This design was run with a modified .lib file in place of the original IHP SG13G2 PDK's. Gate delays, capacitances and power were changed (see the excerpt below), so these are not the results of the original IHP SG13G2. The PDK's .lef, .gds and wire RC files are unchanged.

`config.mk`:
```
export PLATFORM = ihp-sg13g2
export DESIGN_NAME = hazard_sequencer
export DESIGN_NICKNAME = d
export VERILOG_FILES = /design/src/rtl/cpu_ctrl_pkg.sv /design/src/rtl/load_use_detect.sv /design/src/rtl/hazard_sequencer.sv
export SDC_FILE = /design/constraint.sdc
export NUM_CORES = 1
export LEC_CHECK = 0
export CORE_ASPECT_RATIO = 1.75
export CORE_UTILIZATION = 30
export CTS_BUF_LIST = sg13g2_buf_4
export DETAILED_ROUTE_END_ITERATION = 12
export DONT_BUFFER_PORTS = 1
export GPL_ROUTABILITY_DRIVEN = 0
export LIB_FILES = /design/modified/sg13g2_stdcell_typ_1p20V_25C.lib
export PLACE_DENSITY = 0.46
export SETUP_SLACK_MARGIN = 0.1
export SLEW_MARGIN = 0
export SYNTH_ARGS = -nofsm -noshare
export SYNTH_HDL_FRONTEND = slang
export SYNTH_SLANG_ARGS = --single-unit
export TNS_END_PERCENT = 50
```
`constraint.sdc`:
```
create_clock -name CLOCK -period 0.8 [get_ports CLOCK]
set_input_delay 0.08 -clock CLOCK [delete_from_list [all_inputs] [get_ports CLOCK]]
set_output_delay 0.08 -clock CLOCK [all_outputs]
set_load 0.01 [all_outputs]
```
`src/rtl/cpu_ctrl_pkg.sv`:
```
// cpu_ctrl_pkg: shared state encoding and writeback/register constants for the CPU control path
package cpu_ctrl_pkg;
  typedef enum logic [1:0] {RUN = 2'd0, DRAIN = 2'd1, HALTED = 2'd2} state_e;
  localparam logic [1:0] M2R_ALU  = 2'b00;
  localparam logic [1:0] LOAD_SEL = 2'b01;
  localparam logic [1:0] M2R_PC   = 2'b10;
  localparam logic [4:0] REG_ZERO = 5'd0;
endpackage

```
`src/rtl/load_use_detect.sv`:
```
// load_use_detect: flags an ID instruction reading a register still being loaded by EX
module load_use_detect
  import cpu_ctrl_pkg::*;
#(
  parameter logic [1:0] LOAD_SEL_P = LOAD_SEL
) (
  input  logic [4:0] id_rs,
  input  logic [4:0] id_rt,
  input  logic       id_uses_rs,
  input  logic       id_uses_rt,
  input  logic       ex_we,
  input  logic [1:0] ex_m2r,
  input  logic [4:0] ex_dst,
  output logic       lu
);
  always_comb
    lu = ex_we && ex_m2r == LOAD_SEL_P && ex_dst != REG_ZERO &&
         ((id_uses_rs && ex_dst == id_rs) || (id_uses_rt && ex_dst == id_rt));
endmodule

```
`src/rtl/hazard_sequencer.sv`:
```
// hazard_sequencer: stall/flush/freeze sequencing of the 5-stage pipe, halt drain and perf counters
module hazard_sequencer
  import cpu_ctrl_pkg::*;
#(
  parameter logic [1:0] LOAD_SEL     = cpu_ctrl_pkg::LOAD_SEL,
  parameter int         DRAIN_CYCLES = 4,
  parameter int         CNT_W        = 32
) (
  input  logic             CLOCK,
  input  logic             RESET,
  input  logic [4:0]       ID_RSAddr,
  input  logic [4:0]       ID_RTAddr,
  input  logic             ID_UsesRS,
  input  logic             ID_UsesRT,
  input  logic             ID_Halt,
  input  logic             EX_RegWriteEN,
  input  logic [1:0]       EX_Mem2RegSEL,
  input  logic [4:0]       EX_DstAddr,
  input  logic             EX_BranchTaken,
  input  logic             MEM_Busy,
  output logic             PCWriteEN,
  output logic             IFIDWriteEN,
  output logic             IFIDFlush,
  output logic             IDEXFlush,
  output logic             Freeze,
  output logic             Halted,
  output logic [CNT_W-1:0] StallCount,
  output logic [CNT_W-1:0] FlushCount
);
  localparam int DW = DRAIN_CYCLES > 1 ? $clog2(DRAIN_CYCLES) : 1;
  state_e state_q, state_d;
  logic [DW-1:0] cnt_q, cnt_d;
  logic [CNT_W-1:0] stall_q, stall_d, flush_q, flush_d;
  logic lu, stall_inc, flush_inc;
  load_use_detect #(.LOAD_SEL_P(LOAD_SEL)) u_lu (
    .id_rs(ID_RSAddr),
    .id_rt(ID_RTAddr),
    .id_uses_rs(ID_UsesRS),
    .id_uses_rt(ID_UsesRT),
    .ex_we(EX_RegWriteEN),
    .ex_m2r(EX_Mem2RegSEL),
    .ex_dst(EX_DstAddr),
    .lu(lu)
  );
  always_ff @(posedge CLOCK) begin
    state_q <= state_d;
    cnt_q   <= cnt_d;
    stall_q <= RESET ? '0 : stall_d;
    flush_q <= RESET ? '0 : flush_d;
  end
  always_comb begin
    state_d = state_q;
    cnt_d   = cnt_q;
    if (RESET) begin
      state_d = RUN;
      cnt_d   = '0;
    end else if (state_q == RUN) begin
      if (!MEM_Busy && !EX_BranchTaken && !lu && ID_Halt) begin
        state_d = DRAIN;
        cnt_d   = DW'(DRAIN_CYCLES - 1);
      end
    end else if (state_q == DRAIN && !MEM_Busy) begin
      cnt_d   = cnt_q - 1'b1;
      state_d = cnt_q == '0 ? HALTED : DRAIN;
    end
  end
  // Defaults are the parked (reset/halted) values; the freeze case clears everything but Freeze.
  always_comb begin
    PCWriteEN   = 1'b0;
    IFIDWriteEN = 1'b0;
    IFIDFlush   = 1'b1;
    IDEXFlush   = 1'b1;
    Freeze      = 1'b0;
    stall_inc   = 1'b0;
    flush_inc   = 1'b0;
    if (!RESET && state_q != HALTED) begin
      if (MEM_Busy) begin
        Freeze    = 1'b1;
        IFIDFlush = 1'b0;
        IDEXFlush = 1'b0;
        stall_inc = 1'b1;
      end else if (state_q == DRAIN) begin
        IFIDWriteEN = 1'b1;
      end else if (EX_BranchTaken) begin
        PCWriteEN   = 1'b1;
        IFIDWriteEN = 1'b1;
        flush_inc   = 1'b1;
      end else if (lu) begin
        IFIDFlush = 1'b0;
        stall_inc = 1'b1;
      end else if (ID_Halt) begin
        IFIDWriteEN = 1'b1;
        IDEXFlush   = 1'b0;
      end else begin
        PCWriteEN   = 1'b1;
        IFIDWriteEN = 1'b1;
        IFIDFlush   = 1'b0;
        IDEXFlush   = 1'b0;
      end
    end
  end
  always_comb begin
    stall_d = stall_inc && !(&stall_q) ? stall_q + 1'b1 : stall_q;
    flush_d = flush_inc && !(&flush_q) ? flush_q + 1'b1 : flush_q;
  end
  assign Halted     = state_q == HALTED;
  assign StallCount = stall_q;
  assign FlushCount = flush_q;
endmodule
```
`ihp-sg13g2_excerpts/config.mk`:
```
# From ihp-sg13g2/config.mk (excerpt)
# A value set with ?= is a default, which the design's own settings replace.
export DONT_USE_CELLS += \
sg13g2_lgcp_1 \
sg13g2_sighold \
sg13g2_slgcp_1 \
sg13g2_dfrbp_2
export IO_PLACER_V ?= Metal2
export IO_PLACER_H ?= Metal3
export MIN_ROUTING_LAYER    ?= Metal2
export MAX_ROUTING_LAYER    ?= Metal5
```
`ihp-sg13g2_excerpts/tech.lef`:
```
# From ihp-sg13g2/lef/sg13g2_tech.lef (excerpt)
LAYER Metal2
  TYPE ROUTING ;
  DIRECTION VERTICAL ;
  PITCH 0.48 ;
  WIDTH 0.20 ;
END Metal2
LAYER Metal3
  TYPE ROUTING ;
  DIRECTION HORIZONTAL ;
  PITCH 0.42 ;
  WIDTH 0.20 ;
END Metal3
LAYER Metal4
  TYPE ROUTING ;
  DIRECTION VERTICAL ;
  PITCH 0.48 ;
  WIDTH 0.20 ;
END Metal4
LAYER Metal5
  TYPE ROUTING ;
  DIRECTION HORIZONTAL ;
  PITCH 0.42 ;
  WIDTH 0.20 ;
END Metal5
# From ihp-sg13g2/lef/sg13g2_stdcell.lef (excerpt)
SITE CoreSite
  CLASS CORE ;
  SIZE 0.48 BY 3.78 ;
END CoreSite
```
`ihp-sg13g2_excerpts/setRC.tcl`:
```
# From ihp-sg13g2/setRC.tcl (excerpt)
# kohm/um and pF/um, for estimates until the routed wires are extracted.
set_layer_rc -layer Metal2 -resistance 2.53519E-03 -capacitance 1.69121E-04
set_layer_rc -layer Metal3 -resistance 1.54329E-03 -capacitance 1.82832E-04
set_layer_rc -layer Metal4 -resistance 6.31424E-04 -capacitance 1.66454E-04
set_layer_rc -layer Metal5 -resistance 6.84051E-04 -capacitance 8.57431E-05
set_wire_rc -signal -resistance 2.07259E-03 -capacitance 1.73072E-04
set_wire_rc -clock -resistance 2.48603E-03 -capacitance 1.44812E-04
```
`ihp-sg13g2_excerpts/modified/cells.lib`:
```
/* Modified .lib (not the original IHP SG13G2 values) */
/* An excerpt, not the whole library; the values are the modified ones that the flow read. It holds,
   for a selection of cell families, the type with the most total area after synthesis of the first
   run. Some cells of the worst setup path after layout of the first run are included. Some of that
   path's arcs have their delay table, with only the index points near the path's slews and loads.
   Of an arc's conditions, only those that set its delay on the path are kept. Further tables are
   examples, with their first few index points only. Other cells, attributes and tables are omitted.
   */
/* /design/modified/sg13g2_stdcell_typ_1p20V_25C.lib (modified) */
library (sg13g2_stdcell_typ_1p20V_25C) {
  delay_model : table_lookup;
  capacitive_load_unit (1,pf);
  leakage_power_unit : "1pW";
  time_unit : "1ns";
  voltage_unit : "1V";
  nom_voltage : 1.2;
  power_lut_template (POWER_7x7ds1) {
    variable_1 : input_transition_time;
    variable_2 : total_output_net_capacitance;
  }
  lu_table_template (TIMING_DELAY_7x7ds1) {
    variable_1 : input_net_transition;
    variable_2 : total_output_net_capacitance;
  }
  power_lut_template (passive_POWER_7x1ds1) {
    variable_1 : input_transition_time;
  }
  cell (sg13g2_a21oi_1) {
    area : 9.072;
    cell_leakage_power : 83.5682;
    pin (Y) {
      direction : "output";
      function : "!((A1*A2)+B1)";
      max_capacitance : 0.3;
    }
    pin (A1) {
      direction : "input";
      capacitance : 0.0030742;
      rise_capacitance : 0.00304564;
      fall_capacitance : 0.00310276;
    }
    pin (A2) {
      direction : "input";
      capacitance : 0.00311048;
      rise_capacitance : 0.00315774;
      fall_capacitance : 0.00306322;
    }
    pin (B1) {
      direction : "input";
      capacitance : 0.00293586;
      rise_capacitance : 0.00300778;
      fall_capacitance : 0.00286395;
    }
  }
  cell (sg13g2_a21oi_2) {
    area : 14.5152;
    pin (Y) {
      direction : "output";
      function : "!((A1*A2)+B1)";
      max_capacitance : 0.6;
      timing () {
        related_pin : "A1";
        timing_sense : negative_unate;
        timing_type : combinational;
        cell_fall (TIMING_DELAY_7x7ds1) {
          index_1 ("0.0186, 0.0966");
          index_2 ("0.001, 0.0468");
          values ( \
            "0.0335679, 0.124275", \
            "0.0592632, 0.163364" \
          );
        }
      }
    }
    pin (A1) {
      direction : "input";
      capacitance : 0.0059293;
      rise_capacitance : 0.00587327;
      fall_capacitance : 0.00598532;
    }
    pin (A2) {
      direction : "input";
      capacitance : 0.00620189;
      rise_capacitance : 0.00629479;
      fall_capacitance : 0.00610898;
    }
    pin (B1) {
      direction : "input";
      capacitance : 0.00575291;
      rise_capacitance : 0.00589728;
      fall_capacitance : 0.00560853;
    }
  }
  cell (sg13g2_and3_1) {
    area : 12.7008;
    cell_leakage_power : 109.996;
    pin (X) {
      direction : "output";
      function : "(A*B*C)";
      max_capacitance : 0.3;
      timing () {
        related_pin : "A";
        timing_sense : positive_unate;
        timing_type : combinational;
        cell_rise (TIMING_DELAY_7x7ds1) {
          index_1 ("0.0186, 0.0966");
          index_2 ("0.001, 0.0234, 0.039");
          values ( \
            "0.0548392, 0.10096, 0.127777", \
            "0.074237, 0.120669, 0.147662" \
          );
        }
      }
    }
    pin (A) {
      direction : "input";
      capacitance : 0.00253572;
      rise_capacitance : 0.0025286;
      fall_capacitance : 0.00254283;
    }
    pin (B) {
      direction : "input";
      capacitance : 0.00251441;
      rise_capacitance : 0.00255653;
      fall_capacitance : 0.00247229;
    }
    pin (C) {
      direction : "input";
      capacitance : 0.00252248;
      rise_capacitance : 0.00257661;
      fall_capacitance : 0.00246835;
    }
  }
  cell (sg13g2_buf_1) {
    area : 7.2576;
    cell_leakage_power : 68.3965;
    pin (X) {
      direction : "output";
      function : "A";
      max_capacitance : 0.3;
      timing () {
        related_pin : "A";
        timing_sense : positive_unate;
        timing_type : combinational;
        cell_fall (TIMING_DELAY_7x7ds1) {
          index_1 ("0.0186, 0.0966");
          index_2 ("0.001, 0.0234");
          values ( \
            "0.030565, 0.0625768", \
            "0.0495792, 0.0824389" \
          );
        }
      }
    }
    pin (A) {
      direction : "input";
      capacitance : 0.00215022;
      rise_capacitance : 0.00217809;
      fall_capacitance : 0.00212235;
    }
  }
  cell (sg13g2_dfrbpq_1) {
    area : 48.9888;
    cell_leakage_power : 270.573;
    pin (Q) {
      direction : "output";
      function : "IQ";
      max_capacitance : 0.3;
    }
    pin (CLK) {
      direction : "input";
      capacitance : 0.00271429;
      rise_capacitance : 0.00290996;
      fall_capacitance : 0.002486;
      internal_power () {
        rise_power (passive_POWER_7x1ds1) {
          index_1 ("0.0186, 0.0966, 0.174");
          values ( \
            "0.0148027, 0.0142851, 0.0143204" \
          );
        }
      }
    }
    pin (D) {
      direction : "input";
      capacitance : 0.00139123;
      rise_capacitance : 0.00138134;
      fall_capacitance : 0.00140113;
    }
    pin (RESET_B) {
      direction : "input";
      capacitance : 0.00498493;
      rise_capacitance : 0.00499466;
      fall_capacitance : 0.00497681;
    }
    ff (IQ,IQN) {
      clear : "RESET_B'";
      clocked_on : "CLK";
      next_state : "D";
    }
  }
  cell (sg13g2_dfrbpq_2) {
    area : 50.8032;
    pin (Q) {
      direction : "output";
      function : "IQ";
      max_capacitance : 0.6;
      timing () {
        related_pin : "CLK";
        timing_sense : non_unate;
        timing_type : rising_edge;
        cell_fall (TIMING_DELAY_7x7ds1) {
          index_1 ("0.0186, 0.0966");
          index_2 ("0.001, 0.0468");
          values ( \
            "0.0950737, 0.130626", \
            "0.116493, 0.152004" \
          );
        }
      }
    }
    pin (CLK) {
      direction : "input";
      capacitance : 0.00272348;
      rise_capacitance : 0.00291949;
      fall_capacitance : 0.0024948;
    }
    pin (D) {
      direction : "input";
      capacitance : 0.00139481;
      rise_capacitance : 0.00138506;
      fall_capacitance : 0.00140458;
    }
    pin (RESET_B) {
      direction : "input";
      capacitance : 0.00502811;
      rise_capacitance : 0.00503826;
      fall_capacitance : 0.00501965;
    }
    ff (IQ,IQN) {
      clear : "RESET_B'";
      clocked_on : "CLK";
      next_state : "D";
    }
  }
  cell (sg13g2_inv_1) {
    area : 5.4432;
    cell_leakage_power : 46.6224;
    pin (Y) {
      direction : "output";
      function : "!(A)";
      max_capacitance : 0.3;
      timing () {
        related_pin : "A";
        timing_sense : negative_unate;
        timing_type : combinational;
        cell_rise (TIMING_DELAY_7x7ds1) {
          index_1 ("0.0186, 0.0966");
          index_2 ("0.001, 0.0234");
          values ( \
            "0.0178913, 0.0738603", \
            "0.0346551, 0.11082" \
          );
        }
      }
    }
    pin (A) {
      direction : "input";
      capacitance : 0.00324022;
      rise_capacitance : 0.0032987;
      fall_capacitance : 0.00318175;
    }
  }
  cell (sg13g2_mux2_1) {
    area : 18.144;
    cell_leakage_power : 91.1454;
    pin (X) {
      direction : "output";
      function : "(!S*A0)+(S*A1)";
      max_capacitance : 0.3;
      timing () {
        related_pin : "S";
        timing_sense : negative_unate;
        timing_type : combinational;
        when : "(A0 * !A1)";
        cell_fall (TIMING_DELAY_7x7ds1) {
          index_1 ("0.0186, 0.0966");
          index_2 ("0.001, 0.0234");
          values ( \
            "0.0803921, 0.118717", \
            "0.0997554, 0.138038" \
          );
        }
      }
    }
    pin (A0) {
      direction : "input";
      capacitance : 0.00214102;
      rise_capacitance : 0.00217372;
      fall_capacitance : 0.00210832;
    }
    pin (A1) {
      direction : "input";
      capacitance : 0.00222115;
      rise_capacitance : 0.00225371;
      fall_capacitance : 0.00218859;
    }
    pin (S) {
      direction : "input";
      capacitance : 0.00388874;
      rise_capacitance : 0.00392437;
      fall_capacitance : 0.0038531;
    }
  }
  cell (sg13g2_nand3_1) {
    area : 9.072;
    cell_leakage_power : 63.6449;
    pin (Y) {
      direction : "output";
      function : "!(A*B*C)";
      max_capacitance : 0.3;
      timing () {
        related_pin : "A";
        timing_sense : negative_unate;
        timing_type : combinational;
        cell_rise (TIMING_DELAY_7x7ds1) {
          index_1 ("0.0186, 0.0966, 0.174");
          index_2 ("0.001, 0.0234");
          values ( \
            "0.0171645, 0.0598894", \
            "0.0330271, 0.0886866", \
            "0.0408985, 0.11157" \
          );
        }
      }
    }
    pin (A) {
      direction : "input";
      capacitance : 0.00233261;
      rise_capacitance : 0.00236175;
      fall_capacitance : 0.00230348;
    }
    pin (B) {
      direction : "input";
      capacitance : 0.00243769;
      rise_capacitance : 0.00252308;
      fall_capacitance : 0.0023523;
    }
    pin (C) {
      direction : "input";
      capacitance : 0.00241313;
      rise_capacitance : 0.0025112;
      fall_capacitance : 0.00231505;
    }
  }
  cell (sg13g2_nor2_1) {
    area : 7.2576;
    cell_leakage_power : 48.0956;
    pin (Y) {
      direction : "output";
      function : "!(A+B)";
      max_capacitance : 0.3;
      internal_power () {
        related_pin : "B";
        rise_power (POWER_7x7ds1) {
          index_1 ("0.0186, 0.0966, 0.174");
          index_2 ("0.001, 0.0234, 0.039");
          values ( \
            "0.00364995, 0.00433264, 0.00433673", \
            "0.00351364, 0.00391876, 0.00397679", \
            "0.00376543, 0.00388261, 0.00391372" \
          );
        }
      }
    }
    pin (A) {
      direction : "input";
      capacitance : 0.00240214;
      rise_capacitance : 0.00237962;
      fall_capacitance : 0.00242465;
    }
    pin (B) {
      direction : "input";
      capacitance : 0.00230606;
      rise_capacitance : 0.00236429;
      fall_capacitance : 0.00224782;
    }
  }
  cell (sg13g2_nor4_2) {
    area : 21.7728;
    pin (Y) {
      direction : "output";
      function : "!(A+B+C+D)";
      max_capacitance : 0.6;
      timing () {
        related_pin : "C";
        timing_sense : negative_unate;
        timing_type : combinational;
        cell_rise (TIMING_DELAY_7x7ds1) {
          index_1 ("0.0186, 0.0966");
          index_2 ("0.001, 0.0468, 0.078");
          values ( \
            "0.0484895, 0.194248, 0.292002", \
            "0.0610375, 0.208093, 0.306143" \
          );
        }
      }
    }
    pin (A) {
      direction : "input";
      capacitance : 0.00454952;
      rise_capacitance : 0.00449696;
      fall_capacitance : 0.00460207;
    }
    pin (B) {
      direction : "input";
      capacitance : 0.00451656;
      rise_capacitance : 0.00450285;
      fall_capacitance : 0.00453026;
    }
    pin (C) {
      direction : "input";
      capacitance : 0.00448093;
      rise_capacitance : 0.00450312;
      fall_capacitance : 0.00445874;
    }
    pin (D) {
      direction : "input";
      capacitance : 0.00437184;
      rise_capacitance : 0.00451776;
      fall_capacitance : 0.00422592;
    }
  }
  cell (sg13g2_o21ai_1) {
    area : 9.072;
    cell_leakage_power : 46.8568;
    pin (Y) {
      direction : "output";
      function : "!((A1+A2)*B1)";
      max_capacitance : 0.3;
      timing () {
        related_pin : "A1";
        timing_sense : negative_unate;
        timing_type : combinational;
        cell_rise (TIMING_DELAY_7x7ds1) {
          index_1 ("0.0186, 0.0966");
          index_2 ("0.001, 0.0234, 0.039");
          values ( \
            "0.046789, 0.156539, 0.231689", \
            "0.0667438, 0.179222, 0.25457" \
          );
        }
      }
    }
    pin (A1) {
      direction : "input";
      capacitance : 0.00360756;
      rise_capacitance : 0.00370667;
      fall_capacitance : 0.00350844;
    }
    pin (A2) {
      direction : "input";
      capacitance : 0.00357444;
      rise_capacitance : 0.00377447;
      fall_capacitance : 0.00337442;
    }
    pin (B1) {
      direction : "input";
      capacitance : 0.0034343;
      rise_capacitance : 0.00353059;
      fall_capacitance : 0.00333801;
    }
  }
  cell (sg13g2_or2_2) {
    area : 10.8864;
    pin (X) {
      direction : "output";
      function : "(A+B)";
      max_capacitance : 0.6;
      timing () {
        related_pin : "A";
        timing_sense : positive_unate;
        timing_type : combinational;
        cell_fall (TIMING_DELAY_7x7ds1) {
          index_1 ("0.0186, 0.0966");
          index_2 ("0.001, 0.0468");
          values ( \
            "0.0711357, 0.117421", \
            "0.0892227, 0.135816" \
          );
        }
      }
    }
    pin (A) {
      direction : "input";
      capacitance : 0.0028245;
      rise_capacitance : 0.00281103;
      fall_capacitance : 0.00283799;
    }
    pin (B) {
      direction : "input";
      capacitance : 0.00262617;
      rise_capacitance : 0.00268643;
      fall_capacitance : 0.0025659;
    }
  }
  cell (sg13g2_or3_1) {
    area : 12.7008;
    cell_leakage_power : 78.0307;
    pin (X) {
      direction : "output";
      function : "(A+B+C)";
      max_capacitance : 0.3;
    }
    pin (A) {
      direction : "input";
      capacitance : 0.00298336;
      rise_capacitance : 0.00299553;
      fall_capacitance : 0.00297121;
    }
    pin (B) {
      direction : "input";
      capacitance : 0.00290677;
      rise_capacitance : 0.00294904;
      fall_capacitance : 0.00286451;
    }
    pin (C) {
      direction : "input";
      capacitance : 0.00276354;
      rise_capacitance : 0.0028743;
      fall_capacitance : 0.0026528;
    }
  }
  cell (sg13g2_tiehi) {
    area : 7.2576;
    cell_leakage_power : 22.6458;
    pin (L_HI) {
      direction : "output";
      function : "1";
    }
  }
  cell (sg13g2_xnor2_1) {
    area : 14.5152;
    cell_leakage_power : 68.1684;
    pin (Y) {
      direction : "output";
      function : "!(A^B)";
      max_capacitance : 0.3;
      internal_power () {
        related_pin : "B";
        rise_power (POWER_7x7ds1) {
          index_1 ("0.0186, 0.0966, 0.174");
          index_2 ("0.001, 0.0234, 0.039");
          values ( \
            "0.00843194, 0.0083969, 0.0082056", \
            "0.00807452, 0.00824163, 0.00820102", \
            "0.00808043, 0.0082564, 0.00819811" \
          );
        }
      }
    }
    pin (A) {
      direction : "input";
      capacitance : 0.00477852;
      rise_capacitance : 0.00480673;
      fall_capacitance : 0.00475031;
    }
    pin (B) {
      direction : "input";
      capacitance : 0.00432506;
      rise_capacitance : 0.00434317;
      fall_capacitance : 0.00430696;
    }
  }
  cell (sg13g2_xor2_1) {
    area : 14.5152;
    pin (X) {
      direction : "output";
      function : "(A^B)";
      max_capacitance : 0.3;
      timing () {
        related_pin : "A";
        timing_sense : positive_unate;
        timing_type : combinational;
        when : "!B";
        cell_fall (TIMING_DELAY_7x7ds1) {
          index_1 ("0.0186, 0.0966");
          index_2 ("0.001, 0.0234");
          values ( \
            "0.08941, 0.152174", \
            "0.118914, 0.182712" \
          );
        }
      }
    }
    pin (A) {
      direction : "input";
      capacitance : 0.00488348;
      rise_capacitance : 0.0049416;
      fall_capacitance : 0.00482535;
    }
    pin (B) {
      direction : "input";
      capacitance : 0.00436527;
      rise_capacitance : 0.00443425;
      fall_capacitance : 0.00429628;
    }
  }
}
```
Results with the modified .lib:
; ---- The excerpt's cells in the synthesized netlist of the first run
[synth_cells_by_type]
columns = cell_type, n, total_area_um2
row1 = dfrbpq_1, 68, 3331.2
row2 = nor2_1, 59, 428.2
row3 = xnor2_1, 25, 362.9
row4 = mux2_1, 15, 272.2
row5 = a21oi_1, 27, 244.9
row6 = nand3_1, 27, 244.9
row7 = xor2_1, 15, 217.7
row8 = buf_1, 22, 159.7
row9 = o21ai_1, 15, 136.1
row10 = or3_1, 10, 127.0
row11 = and3_1, 9, 114.3
row12 = inv_1, 21, 114.3
row13 = nor4_2, 4, 87.1
row14 = a21oi_2, 2, 29.0
row15 = tiehi, 1, 7.3
row16 = types not in the excerpt (19), 145, 1504.1
row17 = total, 465, 7380.9

; ---- Slew, load and delay along the final worst setup path of the first run
; With extracted wires. A load is pins plus wire; the timer also models wire resistance, so a delay can differ from the table's value at that load.
[layout_path_start]
path_kind = register to register
launch_clk_at_ns = 0.1518
[layout_arcs]
columns = cell_type, arc, edges, input_wire_delay_ns, in_slew_ns, output_load_pF, arc_delay_ns
row1 = dfrbpq_2, CLK to Q, rise to fall, 0.0000, 0.0257, 0.0219, 0.1130
row2 = xor2_1, A to X, fall to fall, 0.0005, 0.0264, 0.0090, 0.1149
row3 = nor3_2, C to Y, fall to rise, 0.0001, 0.0722, 0.0096, 0.0539
row4 = a21oi_2, A1 to Y, rise to fall, 0.0001, 0.0528, 0.0224, 0.0896
row5 = buf_1, A to X, fall to fall, 0.0007, 0.0808, 0.0043, 0.0505
row6 = or2_2, A to X, fall to fall, 0.0000, 0.0145, 0.0390, 0.1077
row7 = nor4_2, C to Y, fall to rise, 0.0013, 0.0528, 0.0092, 0.0802
row8 = mux2_1, S to X, rise to fall, 0.0002, 0.0727, 0.0031, 0.0974
[layout_path_end]
arrival_time_ns = 0.8618
required_time_ns = 0.8883
setup_slack_ns = 0.0265

Results with the modified .lib:
==> results by group, run 1 <==
STA
  – Worst Max-Slew Pin Slew: 0.189 ns
  – Maximum clock frequency: between 1000 and 1500 MHz
  – Max Clock Skew: 0.00404 ns
  – Max-fanout violation count: 2
  – Fin crit share: 96.7%
  – Setup ws final: 0.0265 ns
  – Final hold violations: 25
  – Worst hold slack: -0.0210 ns
  – Slew Limit Headroom: around 92%
  – Tmin final: 0.774 ns
  – Final count of negative-setup-slack endpoints: 0
  – RSZ-0062 raised after global routing: true
  – Fin. max-slew vios: 0

Floorplanning
  – Initial core utilization: a little under a third
  – Core area: 24100 um2
  – Full die area: 37200 um2
  – # IOs: 95
  – Die width: ~150 um
  – Die H: 243 um
  – Row Count: 54
  – Well tap count: 0

Power
  – P per Cell Area: 878 nW/um2
  – VDD IR max: 10000 uV
  – Pleak: 0.386 uW

Clock network
  – Worst-skew pair later-pin latency: 0.15 ns
  – Total clock sinks: between 60 and 70
  – Cts bufs inserted: 17
  – CTS max path bufs: 2
  – H-tree levels: 4
  – Clk pin slew, worst setup/hold paths: 0.03 ns
  – CTS tree: built
  – CTS root buf: buf_4

Synthesis
  – Synth area leaders: dfrbpq_1, nor2_1, xnor2_1, mux2_1, a21oi_1
  – Synth Cell Area: 7380 um2
  – Largest area contributor in the netlist: dfrbpq_1
  – Synth Register Bits: 68
  – Main flop type after synthesis: dfrbpq_1
  – Netlist cell types: 34
  – Mapped Cells: about 470
  – Register area share after synthesis: 45.1%
  – Yosys top cell area share: 45.1%
  – Yosys warns: 1
  – Syn avg cell area: 15.9 um2

Critical path
  – Crit start category: register
  – CP peak stage delay: 0.11 ns
  – Reg2reg setup slack: ~0.026 ns
  – Reg2Reg Depth: 7
  – Reg2reg start: state_q[0]
  – CP endpoint kind: register
  – Cell Chain, Critical Path: xor2_1, nor3_2, a21oi_2, buf_1, or2_2, nor4_2, mux2_1
  – CP max-delay cell: dfrbpq_2
  – Worst Setup SP: state_q[0]
  – Critical path required time: 0.89 ns
  – CP Data Arrival Time: 0.86 ns
  – CP Depth: 7
  – FF-to-FF End: StallCount[21]
  – Delay-heaviest family, CP: simple AND/OR/NAND/NOR gates
  – CP Class: register to register
  – Worst setup path endpoint: StallCount[21]
  – Critical-path maximum fanout: 7
  – Crit path buffers/inverters: 1

Finish
  – Share of layout cells above drive strength 1: 17.9%
  – Area Overhead vs Synth: 28.3%
  – Most common cell after layout, fill and taps aside: buf_1
  – Highest-count cells in the layout ignoring fill and taps: buf_1, tiehi, dfrbpq_1
  – Final nets: 677
  – Antenna diode count: 0
  – Finished layout cell area: 9470 um2

Routing
  – Drt pass-1 iters: 4
  – DRC viols: 0
  – Vias per Instance: between 5 and 6
  – Vias: roughly 3600
  – Wire length on Metal3: ~6.5 mm
  – Wire per inst: 25.1 um
  – Remaining antenna violation count: 0
  – WL Metal2: 9.99 mm
  – Iter 0 DRT Violations: 141
  – Wire length on Metal4: 203 um
  – Total Wirelength: 16.7 mm

Global routing
  – Initial antenna violation count: 0
  – Largest net degree at the start of global routing: between 80 and 90
  – First-pass GRT wire length: about 25 mm
  – Number of global-route vias before repair: 3695
  – GRT Total Usage: 6.11%
  – GRT overflow: 0

Run status
  – Failing checks: hold timing, fanout limit
  – Status: finished with violations

Hold path
  – HP Class: primary input to register

Placed design
  – IO Port Bufs: 0
  – DP Wirelength: 12.4 mm
  – Pre-CTS setup slack: -0.0188 ns
  – DP Area: 8390 um2

Job
  – Max-cap violations: 0
what timing repair did:
item | 4_1_cts | 5_1_grt
endpoints found under the hold margin | 16 | 15
gates resized for setup | 27 | 52
pin swaps | 29 | 34
setup buffers | 25 | 8
endpoints found under the setup margin | 67 | 68
hold buffers | 1 | 1
registers in the layout, indices dropped and copies added (netlist names):
signal and count:
state_q 2, cnt_q 2, StallCount 32, FlushCount 32
synthesized netlist by cell type, types with 4 or more instances:
| cell | instances |
|---|---|
| dfrbpq_1 | 68 |
| and4_1 | 7 |
| and2_1 | 7 |
| nand2_1 | 29 |
| o21ai_1 | 15 |
| buf_2 | 5 |
| mux2_1 | 15 |
| nand4_1 | 15 |
| inv_1 | 21 |
| or2_1 | 5 |
| nor2b_1 | 15 |
| a21oi_1 | 27 |
| nor4_1 | 12 |
| xor2_1 | 15 |
| nor4_2 | 4 |
| nand3_1 | 27 |
| and3_1 | 9 |
| nand3b_1 | 5 |
| or3_1 | 10 |
| nor2_1 | 59 |
| xnor2_1 | 25 |
| nor3_1 | 27 |
| buf_1 | 22 |
worst register-to-register path, stage by stage, from the launching register on:
cell and delay (ns):
dfrbpq_2 0.11, xor2_1 0.12, nor3_2 0.05, a21oi_2 0.09, buf_1 0.05, or2_2 0.11
nor4_2 0.08, mux2_1 0.10
where the power goes:
part	total (uW)	switching [uW]	internal, uW
sequential	6220	8.97	6210
combinational	317	159	158
clock	1780	926	856
total	8310	1090	7220
through the flow:
step / utilization, % / total power [uW] / std cells / TNS [ns]
global placement: 34.8 / 6490 / 598 / -0.0683
detailed placement: 34.8 / 6490 / 598 / -0.0994
CTS: 37.7 / 8350 / 655 / 0
finish: 39.3 / 8310 / 664 / 0
global route: 39.3 / 8590 / 664 / -0.194
floorplan: - / 6490 / 532 / 0
area by class of cell:
| type | instances | area, um2 |
|---|---|---|
| Clock inverter | 14 | 76.2 |
| Clock buffer | 17 | 247 |
| Tie cell | 68 | 494 |
| Inverter | 21 | 114 |
| Multi-Input combinational cell | 342 | 3890 |
| Fill cell | 1592 | 14600 |
| Sequential cell | 68 | 3340 |
| Timing Repair Buffer | 134 | 1310 |
kinds of logic after synthesis:
family | Yosys count | share of synthesized area [%]
AOI/OAI and AO/OA | 49 | 6.46
xor gates and xnor gates | 40 | 7.87
buffers and inverters | 54 | 6.29
DFF | 68 | 45.1
muxes | 15 | 3.69
other | 1 | 0.0983
and+or+nand+nor | 238 | 30.5
metal layers:
metal / share of wire (%) / global-route usage [%]
Metal2: 60 / 16.6
Metal5: 0 / 0
Metal3: 39 / 8.74
Metal4: 1.2 / 0.0738
how the worst min path moves through the flow:
stage,depth (start not counted),slack (ns),from,endpoint
floorplan,2,0.17,ID_Halt,state_q[0]
global placement,1,0.15,RESET,FlushCount[0]
detailed placement,1,0.15,RESET,FlushCount[0]
CTS,1,-0.02,RESET,FlushCount[1]
global route,2,0.02,ID_Halt,state_q[0]
finish,1,-0.02,RESET,StallCount[3]
Note: power is estimated with default switching activity, not from simulation.
==> run 2: changes to the inputs <==
--- a/config.mk
+++ b/config.mk
@@ -13,7 +13,6 @@
 export GPL_ROUTABILITY_DRIVEN = 0
 export LIB_FILES = /design/modified/sg13g2_stdcell_typ_1p20V_25C.lib
 export PLACE_DENSITY = 0.46
-export SETUP_SLACK_MARGIN = 0.1
 export SLEW_MARGIN = 0
 export SYNTH_ARGS = -nofsm -noshare
 export SYNTH_HDL_FRONTEND = slang
Results with the modified .lib:
==> run 2 against run 1 <==
The flow finishes with violations (fanout limit, setup timing). Clock skew barely moved. Flip-flop and latch count unchanged. Combinational power up 13%. Sequential share of layout area is 0.28 points higher. Setup slack got worse by 0.030 ns. Critical path type unchanged. Highest routed layer is now Metal5.
==> results by group, run 2 (same netlist as run 1, synthesis figures left out) <==
Run status
  – Status: finished with violations
  – Failing checks: fanout limit, setup timing

STA
  – Slew Limit Headroom: between 90 and 100%
  – RSZ-0062 raised after global routing: true
  – Final count of negative-setup-slack endpoints: 1
  – Post-route setup TNS: -0.00323 ns
  – Fin crit share: 100%
  – Worst hold slack: 0.0263 ns
  – Tmin final: 0.803 ns
  – Final hold violations: 0
  – Max-fanout violation count: 1
  – Maximum clock frequency: 1240 MHz
  – Max Clock Skew: 0.00422 ns
  – Setup ws final: -0.00323 ns
  – Worst Max-Slew Pin Slew: 0.145 ns
  – Fin. max-slew vios: 0

Critical path
  – Crit start category: register
  – FF-to-FF End: FlushCount[18]
  – Reg2Reg Depth: 9
  – CP peak stage delay: roughly 0.12 ns
  – Reg2reg setup slack: -0.003 ns
  – Critical-path maximum fanout: 6
  – Reg2reg start: state_q[0]
  – Critical path required time: approximately 0.9 ns
  – CP max-delay cell: and4_2
  – Most common cell type on the critical path: buf_1
  – Cell Chain, Critical Path: buf_8, xnor2_1, and3_2, buf_1, and4_2, buf_1, nand3_1, xor2_1, nor2_1
  – CP endpoint kind: register
  – CP Data Arrival Time: 0.89 ns
  – CP Class: register to register

Placed design
  – DP Wirelength: 12.9 mm
  – IO Port Bufs: 0
  – Pre-CTS setup slack: -0.0669 ns

Global routing
  – Largest net degree at the start of global routing: 41
  – First-pass GRT wire length: 26.6 mm
  – GRT overflow: 0
  – Number of global-route vias before repair: ~3600
  – GRT Total Usage: ~6.5%
  – Initial antenna violation count: 0

Finish
  – Final nets: 690
  – Share of layout cells above drive strength 1: 13.5%
  – Most common cell after layout, fill and taps aside: buf_1
  – Area Overhead vs Synth: 27.0%
  – Antenna diode count: 0
  – Highest-count cells in the layout ignoring fill and taps: buf_1, tiehi, dfrbpq_1
  – Fin util: 38.9%

Clock network
  – CTS tree: built
  – CTS root buf: buf_4
  – Clk pin slew, worst setup/hold paths: 0.03 ns
  – H-tree levels: 4
  – CTS max path bufs: 2
  – Total clock sinks: 68
  – Cts bufs inserted: 17
  – Worst-skew pair later-pin latency: 0.15 ns

Floorplanning
  – # IOs: 95
  – Row Count: 54
  – Well tap count: 0
  – Die width: 154 um
  – Full die area: about 37000 um2
  – Core area: 24100 um2
  – Initial core utilization: between 30% and 40%
  – Die H: between 200 and 250 um

Routing
  – Vias: 3717
  – Remaining antenna violation count: 0
  – Vias per Instance: 5.51
  – Wire length on Metal4: 221 um
  – WL Metal2: about 11 mm
  – Iter 0 DRT Violations: 136
  – Wire length on Metal3: 6.86 mm
  – Wire per inst: 26.6 um
  – Drt pass-1 iters: 4
  – DRC viols: 0
  – Total Wirelength: about 18 mm

Power
  – Final Total Pwr: 8360 uW
  – VDD IR max: 14000 uV
  – Pleak: 0.387 uW
  – P per Cell Area: 892 nW/um2

Hold path
  – Hold Crit Depth: 2
  – Endpoint, Worst Hold: StallCount[26]
  – Min-delay src: RESET
  – HP Class: primary input to register

Job
  – Max-cap violations: 0
==> run 2: what timing repair did <==
item                       4_1_cts  5_1_grt
gates resized for setup          7       43
setup endpoints to repair       28       54
hold buffers                     5        0
hold endpoints to repair        31        0
setup buffers                    5       21
pin swaps                       13       34
==> run 2: report_power, final <==
group | internal [uW] | switching (uW)
Clock | 847 | 944
Combinational | 169 | 188
Sequential | 6210 | 8.60
Total | 7220 | 1140
==> run 2: critical path, delay by kind of cell, from the launching register on <==
family        cells  cell delay [ns]
simple gates      4             0.31
xor+xnor          2             0.19
buf+inv           3             0.12
flops             1             0.11
==> run 2: metrics by stage <==
stage | cell area (um2) | instances
floorplan | 7870 | 532
global placement | 8430 | 610
detailed placement | 8430 | 610
CTS | 8900 | 649
global route | 9380 | 675
finish | 9380 | 675
==> run 2: metal layers <==
layer | share of wire, % | vias to the layer above | track usage, %
Metal5 | 0.039 | - | 0
Metal4 | 1.2 | 2 | 0
Metal3 | 38 | 69 | 8.97
Metal2 | 61 | 1651 | 18.3
Metal1 | - | 1995 | -
==> run 2: how the worst max path moves through the flow <==
stage	start	to	depth (start not counted)
final	state_q[0]	FlushCount[18]	9
after global placement	state_q[0]	StallCount[21]	7
after global routing	state_q[0]	StallCount[21]	7
after floorplan	state_q[0]	FlushCount[26]	9
after detailed placement	state_q[0]	StallCount[21]	7
after CTS	state_q[1]	StallCount[9]	8
==> run 2: final cells by class <==
type / instances / area, um2
Clock buffer: 17 / 247
Clock inverter: 12 / 65.3
Fill cell: 1593 / 14700
Inverter: 21 / 114
Multi-Input combinational cell: 342 / 3770
Sequential cell: 68 / 3330
Tie cell: 68 / 494
Timing Repair Buffer: 147 / 1350
==> run 3: changes to the inputs <==
--- a/config.mk
+++ b/config.mk
@@ -5,12 +5,13 @@
 export SDC_FILE = /design/constraint.sdc
 export NUM_CORES = 1
 export LEC_CHECK = 0
+export ABC_AREA = 1
+export CAP_MARGIN = 20
 export CORE_ASPECT_RATIO = 1.75
 export CORE_UTILIZATION = 30
 export CTS_BUF_LIST = sg13g2_buf_4
 export DETAILED_ROUTE_END_ITERATION = 12
 export DONT_BUFFER_PORTS = 1
-export GPL_ROUTABILITY_DRIVEN = 0
 export LIB_FILES = /design/modified/sg13g2_stdcell_typ_1p20V_25C.lib
 export PLACE_DENSITY = 0.46
 export SLEW_MARGIN = 0
Results with the modified .lib:
==> run 3 against run 2 <==
The run ends with hold timing, fanout limit, setup timing unresolved. Wire length grew 3.4%. Global-route usage is essentially flat. Design area grew 12%. Combinational power grew 81%. Critical path type unchanged. Clock skew grew 0.0023 ns. Clock power is essentially flat. Via count grew 12%. Critical path depth grew 21. Setup slack lost 0.52 ns.
==> results by group, run 3 <==
Clock network
  – CTS tree: built
  – Cts bufs inserted: 17
  – Worst-skew pair later-pin latency: roughly 0.15 ns
  – CTS max path bufs: 2
  – Total clock sinks: 68
  – Hold_buf cts: 1
  – H-tree levels: 4
  – CTS root buf: buf_4
  – Clk pin slew, worst setup/hold paths: about 0.030 ns

Synthesis
  – Synth Cell Area: just over 7000 um2
  – Mapped Cells: 508
  – Main flop type after synthesis: dfrbpq_1
  – Yosys warns: 1
  – Syn avg cell area: 14.3 um2
  – Largest area contributor in the netlist: dfrbpq_1
  – Register area share after synthesis: between 40% and 50%
  – Synth Register Bits: 68
  – Netlist cell types: 27
  – Yosys top cell area share: 45.8%
  – Synth area leaders: dfrbpq_1, nor2_1, nor3_1, nor3_2, inv_1
  – Most common cell in the synthesized netlist: nor2_1
  – Top cells by count, synth: nor2_1, nor3_1, dfrbpq_1

Critical path
  – Crit start category: register
  – Reg2reg setup slack: -0.52 ns
  – CP max-delay cell: dfrbpq_2
  – Most common cell type on the critical path: buf_1
  – CP Data Arrival Time: 1.41 ns
  – Critical-path maximum fanout: 3
  – CP Class: register to register
  – Reg2reg start: FlushCount[2]
  – CP endpoint kind: register
  – CP peak stage delay: 0.11 ns
  – FF-to-FF End: FlushCount[5]
  – Critical path required time: 0.89 ns
  – Reg2Reg Depth: 30

STA
  – Max-fanout violation count: 1
  – Final count of negative-setup-slack endpoints: 64
  – Fin crit share: 165%
  – RSZ-0062 raised after global routing: true
  – Worst hold slack: -0.0333 ns
  – Max Clock Skew: 0.00651 ns
  – Tmin final: between 1 and 1.5 ns
  – Fin. max-slew vios: 0
  – Slew Limit Headroom: 94.5%
  – Worst Max-Slew Pin Slew: around 0.14 ns
  – Final hold violations: 30
  – Maximum clock frequency: 758 MHz
  – Setup ws final: -0.519 ns

Finish
  – Fill count: 1531
  – Multi-input logic area: 3850 um2
  – Most common cell after layout, fill and taps aside: buf_1
  – Antenna diode count: 0
  – Finished layout cell area: 10500 um2
  – Share of layout cells above drive strength 1: around a quarter
  – Area Overhead vs Synth: 43.8%
  – Final nets: 844
  – Final std cells w/o fill: 832
  – Highest-count cells in the layout ignoring fill and taps: buf_1, nor2_1, inv_1
  – Reg area: between 3000 and 4000 um2

Hold path
  – Min-delay src: RESET
  – Endpoint, Worst Hold: StallCount[17]
  – Hold Crit Depth: 1
  – HP Class: primary input to register

Power
  – P per Cell Area: about 840 nW/um2
  – VDD IR max: a little over 7000 uV
  – Final Total Pwr: 8790 uW
  – Pleak: 0.367 uW

Routing
  – Vias per Instance: around 5
  – Vias: between 4000 and 5000
  – Drt pass-1 iters: 5
  – Total Wirelength: 18.6 mm
  – Wire per inst: 22.3 um
  – Iter 0 DRT Violations: 225
  – DRC viols: 0
  – Remaining antenna violation count: 0

Global routing
  – Largest net degree at the start of global routing: 38
  – First-pass GRT wire length: 26.7 mm
  – GRT Total Usage: 6.55%
  – Number of global-route vias before repair: 3819
  – GRT overflow: 0
  – Initial antenna violation count: 0

Floorplanning
  – Full die area: 36800 um2
  – Row Count: 54
  – Initial core utilization: around 30%
  – Die width: 153 um
  – Core area: 23900 um2
  – Die H: 241 um
  – Well tap count: 0
  – # IOs: 95

Placed design
  – Pre-CTS setup slack: -0.564 ns
  – Inst Count DP: 680
  – IO Port Bufs: 0
  – Gp weighted congestion: roughly 0.50
  – DP Wirelength: 12.7 mm
  – DP Area: slightly below 9000 um2

Run status
  – Status: finished with violations
  – Failing checks: hold timing, fanout limit, setup timing

Job
  – Max-cap violations: 0
[run 3: changes by cell type in the layout (fill, tap and decap cells not counted), moves of 19 or more]
cell / delta
nor2_1: +19
nor3_2: +42
inv_1: +37
nor2_2: +63
nor3_1: +31
buf_1: +93
[run 3: cell type report]
class | instances | share of cell area (%)
timing repair buffer | 244 | 20.4
clock buffer | 17 | 2.36
multi-input combinational | 362 | 36.8
sequential | 68 | 31.9
tie | 68 | 4.72
clock inverter | 15 | 0.780
inverter | 58 | 3.07
[run 3: metrics by stage]
step                      utilization, %  TNS [ns]
after floorplan                        -    -19.79
after global placement              36.2    -29.62
after detailed placement            36.2    -30.71
after CTS                           39.4    -27.23
after global routing                43.8    -36.48
final                               43.8    -27.42
[run 3: report_power, final]
part,internal [uW],switching (uW)
registers,6300,27.3
clock network,861,956
logic,329,318
[run 3: repair_timing]
| action | CTS | global route |
|---|---|---|
| setup endpoints to repair | 64 | 66 |
| endpoints found under the hold margin | 37 | 21 |
| pin swaps | 15 | 41 |
| resized for setup | 29 | 84 |
| setup buffers | 44 | 78 |
[run 3: worst max-delay path by stage]
| stage | startpoint | endpoint | slack (ns) | cells after the start |
|---|---|---|---|---|
| detailed placement | StallCount[1] | StallCount[22] | -0.56 | 20 |
| global route | FlushCount[2] | FlushCount[5] | -0.62 | 30 |
| floorplan | FlushCount[0] | FlushCount[11] | -0.42 | 19 |
| CTS | StallCount[1] | StallCount[11] | -0.45 | 20 |
| global placement | StallCount[1] | StallCount[21] | -0.57 | 20 |
| finish | FlushCount[2] | FlushCount[5] | -0.52 | 30 |
[run 3: cell families (layout without fill, tap and decap cells)]
group | after synthesis | in the layout | share of synthesized area (%)
and+or+nand+nor | 334 | 334 | 41.8
buffers and inverters | 77 | 334 | 7.68
DFF | 68 | 68 | 45.8
AOI/OAI and AO/OA | 15 | 15 | 1.99
xor gates and xnor gates | 13 | 13 | 2.59
other | 1 | 68 | 0.0998
[run 3: routing by layer]
metal   vias to the layer above  routed length, um  GRT usage [%]
Metal1                     2269                  -              -
Metal5                        -                  0              0
Metal2                     1815              11400           18.8
Metal3                       88               6710           8.67
Metal4                        0                463         0.0125
[run 3: worst max-delay path: cells and delay by family, from the launching register on]
kind / cells / cell delay, ns
XOR/XNOR: 1 / 0.09
buffers and inverters: 25 / 0.86
flip-flops: 1 / 0.11
AND/OR/NAND/NOR: 4 / 0.17
